`src/rtl/axistream_upsizer_pkg.sv`:
```
// Shared sizing helpers for the AXI-Stream width up-converter.
// Lane index width is derived here so every user sizes it identically.
package axistream_upsizer_pkg;

   function automatic int clog2(input int value);
      int r;
      r = 32'sd0;
      for (int i = 0; i < 32; i++) begin
         if ((32'sd1 <<< r) < value) begin
            r = r + 32'sd1;
         end else begin
            r = r;
         end
      end
      return r;
   endfunction

   function automatic int lane_idx_width(input int ratio);
      return (clog2(ratio) < 32'sd1) ? 32'sd1 : clog2(ratio);
   endfunction

endpackage

```
`src/rtl/axistream_upsizer.sv`:
```
// Packs RATIO narrow beats into one wide word with per-lane keep bits.
// The accumulation registers double as the registered output stage.
module axistream_upsizer
   import axistream_upsizer_pkg::*;
#(
   parameter int DATA_WIDTH = 8,
   parameter int RATIO      = 4
) (
   input  logic                          clk,
   input  logic                          rst,
   input  logic                          src_tvalid,
   output logic                          src_tready,
   input  logic [DATA_WIDTH-1:0]         src_tdata,
   input  logic                          src_tlast,
   output logic                          dest_tvalid,
   input  logic                          dest_tready,
   output logic [DATA_WIDTH*RATIO-1:0]   dest_tdata,
   output logic [RATIO-1:0]              dest_tkeep,
   output logic                          dest_tlast
);

   localparam int IDX_W = lane_idx_width(RATIO);
   localparam logic [IDX_W-1:0] LAST_IDX = IDX_W'(RATIO - 1);

   logic [IDX_W-1:0]            idx_q,   idx_d;
   logic                        valid_q, valid_d;
   logic [DATA_WIDTH*RATIO-1:0] data_q,  data_d;
   logic [RATIO-1:0]            keep_q,  keep_d;
   logic                        last_q,  last_d;
   logic                        beat_acc_s;

   // A pending word blocks new beats only while downstream is stalling it.
   assign src_tready = !rst && (!valid_q || dest_tready);
   assign beat_acc_s = src_tvalid && src_tready;

   assign dest_tvalid = valid_q;
   assign dest_tdata  = data_q;
   assign dest_tkeep  = keep_q;
   assign dest_tlast  = last_q;

   // Next-state: retire the consumed word first, then merge the incoming beat.
   always_comb begin
      idx_d   = idx_q;
      valid_d = valid_q;
      data_d  = data_q;
      keep_d  = keep_q;
      last_d  = last_q;

      if (valid_q && dest_tready) begin
         valid_d = 1'b0;
         data_d  = '0;
         keep_d  = '0;
         last_d  = 1'b0;
      end else begin
         valid_d = valid_q;
      end

      if (beat_acc_s) begin
         data_d[idx_q*DATA_WIDTH +: DATA_WIDTH] = src_tdata;
         keep_d[idx_q] = 1'b1;
         if ((idx_q == LAST_IDX) || src_tlast) begin
            valid_d = 1'b1;
            last_d  = src_tlast;
            idx_d   = '0;
         end else begin
            idx_d   = idx_q + {{(IDX_W-1){1'b0}}, 1'b1};
         end
      end else begin
         idx_d = idx_q;
      end
   end

   // State and output registers; reset discards any partial word.
   always_ff @(posedge clk) begin
      if (rst) begin
         idx_q   <= '0;
         valid_q <= 1'b0;
         data_q  <= '0;
         keep_q  <= '0;
         last_q  <= 1'b0;
      end else begin
         idx_q   <= idx_d;
         valid_q <= valid_d;
         data_q  <= data_d;
         keep_q  <= keep_d;
         last_q  <= last_d;
      end
   end

endmodule

```
`config.mk`:
```
export PLATFORM = ihp-sg13g2
export DESIGN_NAME = axistream_upsizer
export DESIGN_NICKNAME = d
export VERILOG_FILES = /design/src/rtl/axistream_upsizer_pkg.sv /design/src/rtl/axistream_upsizer.sv
export SDC_FILE = /design/constraint.sdc
export NUM_CORES = 1
export LEC_CHECK = 0
export BUFFER_PORTS_ARGS = -buffer_cell sg13g2_buf_4
export CORE_ASPECT_RATIO = 0.7
export CORE_UTILIZATION = 49
export CTS_BUF_LIST = sg13g2_buf_8
export CTS_CLUSTER_DIAMETER = 30
export DETAILED_ROUTE_END_ITERATION = 7
export MAX_ROUTING_LAYER = Metal4
export PLACE_DENSITY = 0.8
export SLEW_MARGIN = 20
export SYNTH_ARGS = -nofsm -noshare
export SYNTH_HDL_FRONTEND = slang
export SYNTH_SLANG_ARGS = --single-unit
```
`constraint.sdc`:
```
create_clock -name clk -period 0.8 [get_ports clk]
set_input_delay 0.16 -clock clk [delete_from_list [all_inputs] [get_ports clk]]
set_output_delay 0.16 -clock clk [all_outputs]
set_load 0.01 [all_outputs]
```
==> results of run 1 <==
## worst max-delay path: cells and delay by family (launching register included)
| family | cells | cell delay [ps] |
|---|---|---|
| buffers and inverters | 1 | 120 |
| flip-flops | 1 | 200 |
| multiplexers | 1 | 130 |
| AND/OR/NAND/NOR | 2 | 310 |
## layout make-up
class                   count  area, um2
flip-flops and latches     40       1970
fillers                   245       1340
multi-input cells         105       1280
repair buffers             91       1180
tie cells                  40        290
clock buffers               9        212
clock inverters             7       38.1
inverters                   2       12.7
## worst max-delay path by stage
stage	slack [ps]	cells past startpoint	from	endpoint
after floorplan	-50	5	rst	dest_tdata[0]$_SDFF_PP0_
after global placement	-100	5	src_tvalid	dest_tdata[24]$_SDFF_PP0_
after detailed placement	-120	5	src_tvalid	dest_tdata[29]$_SDFF_PP0_
after CTS	-70	4	dest_tvalid$_SDFF_PP0_	dest_tdata[1]$_SDFF_PP0_
after global routing	-110	4	dest_tvalid$_SDFF_PP0_	src_tready
final	-80	4	dest_tvalid$_SDFF_PP0_	dest_tdata[1]$_SDFF_PP0_
## layout by cell type, fill, tap and decap left out, types with 2 or more instances in the layout
master,count
buf_4,56
dfrbpq_1,37
nand2_1,5
a21oi_1,6
nor2b_2,3
nand4_1,3
o21ai_1,2
buf_2,7
nand2b_2,2
mux2_1,31
nand3_1,2
dfrbpq_2,3
nor2b_1,8
buf_8,15
tiehi,40
and2_1,33
a21oi_2,2
inv_1,8
buf_1,22
## stage by stage
stage | cells | total power, mW | hold slack (ps) | instance area [um2]
final | 294 | 4.49 | 220 | 4980
after global routing | 294 | 4.61 | 224 | 4980
after CTS | 288 | 4.48 | 208 | 4900
after detailed placement | 269 | 3.06 | 298 | 4560
after global placement | 269 | 3.06 | 291 | 4560
after floorplan | 196 | 2.93 | 294 | 3670
## registers in the layout, summed over array words and instances (netlist names)
name,flops
dest_tdata,32
dest_tkeep,4
idx_q,2
dest_tlast,1
dest_tvalid,1
## timing repair
action / CTS / global route
setup buffers: 3 / 6
cloned: 0 / 0
setup endpoints to repair: 33 / 41
pin swaps: 3 / 2
gates resized for setup: 7 / 10
## kinds of logic (layout without fill, tap and decap cells)
group | Yosys count | in the layout | synth area share (%)
AO/OA/AOI/OAI | 11 | 11 | 3.25
buffers and inverters | 11 | 109 | 3.30
other | 1 | 40 | 0.217
multiplexers | 32 | 32 | 17.4
flip-flops | 40 | 40 | 58.5
AND/OR/NAND/NOR | 62 | 62 | 17.3
## power by group through the flow
stage	Clock, mW	Combinational (mW)	Sequential (mW)
2_1_floorplan	0	0.135	2.80
3_3_place_gp	0	0.262	2.80
3_5_place_dp	0	0.266	2.80
4_1_cts	1.42	0.290	2.77
5_1_grt	1.51	0.330	2.78
6_report	1.41	0.303	2.77
## per-layer routing
metal	routed length (um)	vias to the layer above	track usage, %
Metal3	2990	32	11.3
Metal4	160	0	0
Metal5	0	-	-
Metal2	3730	662	17.6
Metal1	-	791	-
==> run metrics, run 1 <==
MaxCap Viol Count 0; CTS tree done; Die H 104 um; final worst clock skew about 1.9 ps; failing checks setup timing; vias per cell 5.05; Routed Antenna Nets 0; CP startpoint kind flop; worst hold endpoint idx_q[1]$_SDFFE_PP0P_; CP Cell Sequence nor2b_2, or4_1, buf_8, mux2_1; remaining global-route overflow 0; Overall Global Routing Usage about a tenth; Slew headroom 92.2%; nets 302; Yosys top cell by area dfrbpq_1; setup violators final 31; Routed WL just under 7 mm; initial antenna violation count 0; RR Startpoint dest_tvalid$_SDFF_PP0_; Worst-path clk slew 30 ps; clk buf depth 2; IO Count 52; Switch Pwr a little over 700 uW; post-synth cell types 25; slowest cell delay on critical path about 210 ps; Final Max Slew Viols 0; crit share post-route 111%; fraction of layout cells with a size suffix above 1 31.0%; Cells after Synth 157; first-pass GRT wire length a little over 10 mm; Seq cells post-synth 40; Clock Latency Late Sink 170 ps; wire per inst approximately 23 um; combinational power share under 10%; LEAKAGE 128 nW; top-count cell post-synth dfrbpq_1; IO Port Bufs between 50 and 60; R2R Setup Slk -80 ps; Final Hold Fails 0; Power Internal around 3.8 mW; n_diodes 0; starting density of the core 53.0%; core area 6320 um2; Register-to-Register Path Depth 4; worst setup path class flop to flop; gp weighted congestion ~0.60; CTS Hold Bufs 0; Num CTS Buffers 9; register area share after synthesis 58.5%; via count 1,485; hold_sp src_tlast; worst hold stages 4; max-fanout violation count 0; Slowest-stage cell, CP or4_1; RSZ-0062 raised after global routing true; clk sinks 40; std cell rows 17; Synth Cell Area 3350 um2; crit path DAT 940 ps; Hold Crit Class primary input to flop; status complete, but fails checks; Syn Area/Cell 21.3 um2; Synth top area share 58.5%; top cells by count, synth dfrbpq_1 (40), and2_1 (33), mux2_1 (31); DP Wirelength about 5.2 mm; DRT iter0 DRCs 46; vias in the first global route 1,564; final core area utilization 78.8%; chip width 134 um; tap cell count 0; Setup TNS -1150 ps; Slew @ Worst Pin 197 ps; Min Clock Period, post-route between 800 and 900 ps; final worst-path setup slack -84.8 ps; Max Clk Rate 1130 MHz; die area 13,900 um2; Sw Share 15.8%; Setup WS pre-CTS -123 ps; H-Tree Depth 3; Area contributors post-synth dfrbpq_1 (59%), mux2_1 (17%), and2_1 (8.9%); 1st-pass router iterations 4; Clk pwr share 31.4%; Power Dens Cells 901 nW/um2; drt drc 0; register share of total power 61.8%; largest net degree at the start of global routing 9; WP data required 860 ps; reg-to-reg endpoint dest_tdata[1]$_SDFF_PP0_; maximum net fanout on the critical path 7; Synth Flop Type dfrbpq_1; Root Driver buf_8; Area Overhead vs Synth 48.7%; Peak VDD IR between 5 and 6 mV; Critical Path End Type flop; Synth Warn # 1
No activity file was read; power rests on OpenSTA's default activity.
==> run 2, diff against run 1 <==
Settings changed: MAX_ROUTING_LAYER Metal4 to not set.
==> run metrics, run 2 (same netlist as run 1, synthesis figures left out) <==
status complete, but fails checks; failing checks setup timing; H-Tree Depth 3 (unchanged); Worst-path clk slew 30 ps (about the same); drt drc 0 (unchanged); CP startpoint kind flop; clk sinks 40 (unchanged); crit path DAT 940 ps (about the same); Max Clk Rate 1130 MHz (+0.20%); MaxCap Viol Count 0 (unchanged); RSZ-0062 raised after global routing true; setup violators final 31 (unchanged); Sw Share 15.7% (-0.10 points); Power Dens Cells 904 nW/um2 (+0.32%); Hold Crit Class primary input to flop; nets 301 (-0.33%); maximum net fanout on the critical path 7 (unchanged); clk buf depth 2 (unchanged); core area 6320 um2 (unchanged); Num CTS Buffers 9 (unchanged); uppermost layer routed Metal4; Overall Power 4.48 mW (-0.15%); Final Non-Filler Cells 293 (-0.34%); Clk pwr share 31.4% (about the same); via count 1,485 (unchanged); Area Overhead vs Synth 48.0%; max-fanout violation count 0 (unchanged); final worst clock skew 2.39 ps (+0.451 ps); Switch Pwr 703 uW (-0.78%); first-pass GRT wire length 10.3 mm (-0.76%); Die H 104 um (unchanged); vias in the first global route 1,557 (-0.45%); largest net degree at the start of global routing 9 (unchanged); combinational power share 6.7% (about the same); Root Driver buf_8; crit share post-route 110% (-0.22 points); WP data required 850 ps (about the same); fraction of layout cells with a size suffix above 1 30.7% (-0.24 points); die area 13,900 um2 (unchanged); remaining global-route overflow 0 (unchanged); wire per inst 23.3 um (-0.39%); Power Internal 3.78 mW (about the same); Peak VDD IR 5.78 mV (about the same); IO Count 52 (unchanged); std cell rows 17 (unchanged); Final Max Slew Viols 0 (unchanged); Slew @ Worst Pin 197 ps (+0.467 ps); Clock Latency Late Sink 170 ps (about the same); n_diodes 0 (unchanged); Final Hold Fails 0 (unchanged); initial antenna violation count 0 (unchanged); DRT iter0 DRCs 42 (-8.7%); chip width 134 um (unchanged); CTS tree done; gp weighted congestion 0.488 (-19%); DP Wirelength 5.18 mm (unchanged); commonest non-fill, non-tap cells in the layout buf_4 (56), tiehi (40), dfrbpq_1 (37), and2_1 (33), mux2_1 (31); LEAKAGE 129 nW (+0.46%); tap cell count 0 (unchanged); vias per cell 5.07 (+0.34%); IO Port Bufs 51 (unchanged); worst setup path class flop to flop; Post-Place Cells 269 (unchanged); register share of total power 61.9% (about the same); Metal4 Wirelength 178 um (+11%); CTS Hold Bufs 0 (unchanged); 1st-pass router iterations 4 (unchanged); max FFs per register 32 (unchanged); Critical Path End Type flop; WL Metal3 2.97 mm (-0.70%); Slew headroom 92.1% (about the same); Min Clock Period, post-route 883 ps (-1.78 ps); Routed Metal2 length 3.68 mm (-1.3%); starting density of the core 53.0% (unchanged); Setup TNS -1100 ps (+51.7 ps); most common cell after layout, fill and taps aside buf_4; final worst-path setup slack -83.0 ps (+1.78 ps); Overall Global Routing Usage 7.01% (-2.8 points); Routed WL 6.83 mm (-0.73%); Routed Antenna Nets 0 (unchanged)
-- run 2: changes by cell type in the layout (fill, tap and decap cells not counted), sizes merged --
cell,previous run,this run
buf,100,99
-- run 2: per-layer routing --
metal / vias up / global-route usage, %
Metal4: 0 / 0.508
Metal2: 669 / 17.3
Metal5: - / 0
Metal1: 791 / -
Metal3: 25 / 11.0
-- run 2: what timing repair did --
action | CTS | global route
gates resized for setup | 7 | 8
pin swaps | 3 | 2
setup buffers | 3 | 5
setup endpoints to repair | 33 | 40
hold endpoints to repair | 0 | 0
-- run 2: final cells by class --
class,count,area (um2)
clock buffers,9,212
clock inverters,7,38.1
fillers,248,1370
inverters,2,12.7
multi-input cells,105,1280
flip-flops and latches,40,1970
tie cells,40,290
repair buffers,90,1150
-- run 2: worst paths after layout --
check	to	slack (ps)	start	cells after the start
min reg2reg	dest_tkeep[0]$_SDFF_PP0_	300	dest_tkeep[0]$_SDFF_PP0_	2
min	idx_q[1]$_SDFFE_PP0P_	220	src_tlast	4
max reg2reg	dest_tdata[1]$_SDFF_PP0_	-80	dest_tvalid$_SDFF_PP0_	4
max	dest_tdata[1]$_SDFF_PP0_	-80	dest_tvalid$_SDFF_PP0_	4
-- run 2: critical path, stage by stage (launching register included) --
cell and delay, ps:
dfrbpq_2 200, nor2b_2 100, or4_1 210, buf_8 120, mux2_1 130
-- run 2: metrics by stage --
step	setup slack (ps)	util (%)	hold WS [ps]	cell area [um2]
2_1_floorplan	-45.5	-	294	3670
3_3_place_gp	-105	72.1	291	4560
3_5_place_dp	-123	72.1	298	4560
4_1_cts	-73.3	77.4	208	4900
5_1_grt	-111	78.4	226	4960
6_report	-83.0	78.4	220	4960
-- run 2: power groups by stage --
stage | logic, mW | registers (mW) | clock network, mW
6_report | 0.301 | 2.77 | 1.40
3_5_place_dp | 0.266 | 2.80 | 0
3_3_place_gp | 0.262 | 2.80 | 0
2_1_floorplan | 0.135 | 2.80 | 0
5_1_grt | 0.328 | 2.78 | 1.51
4_1_cts | 0.290 | 2.77 | 1.42
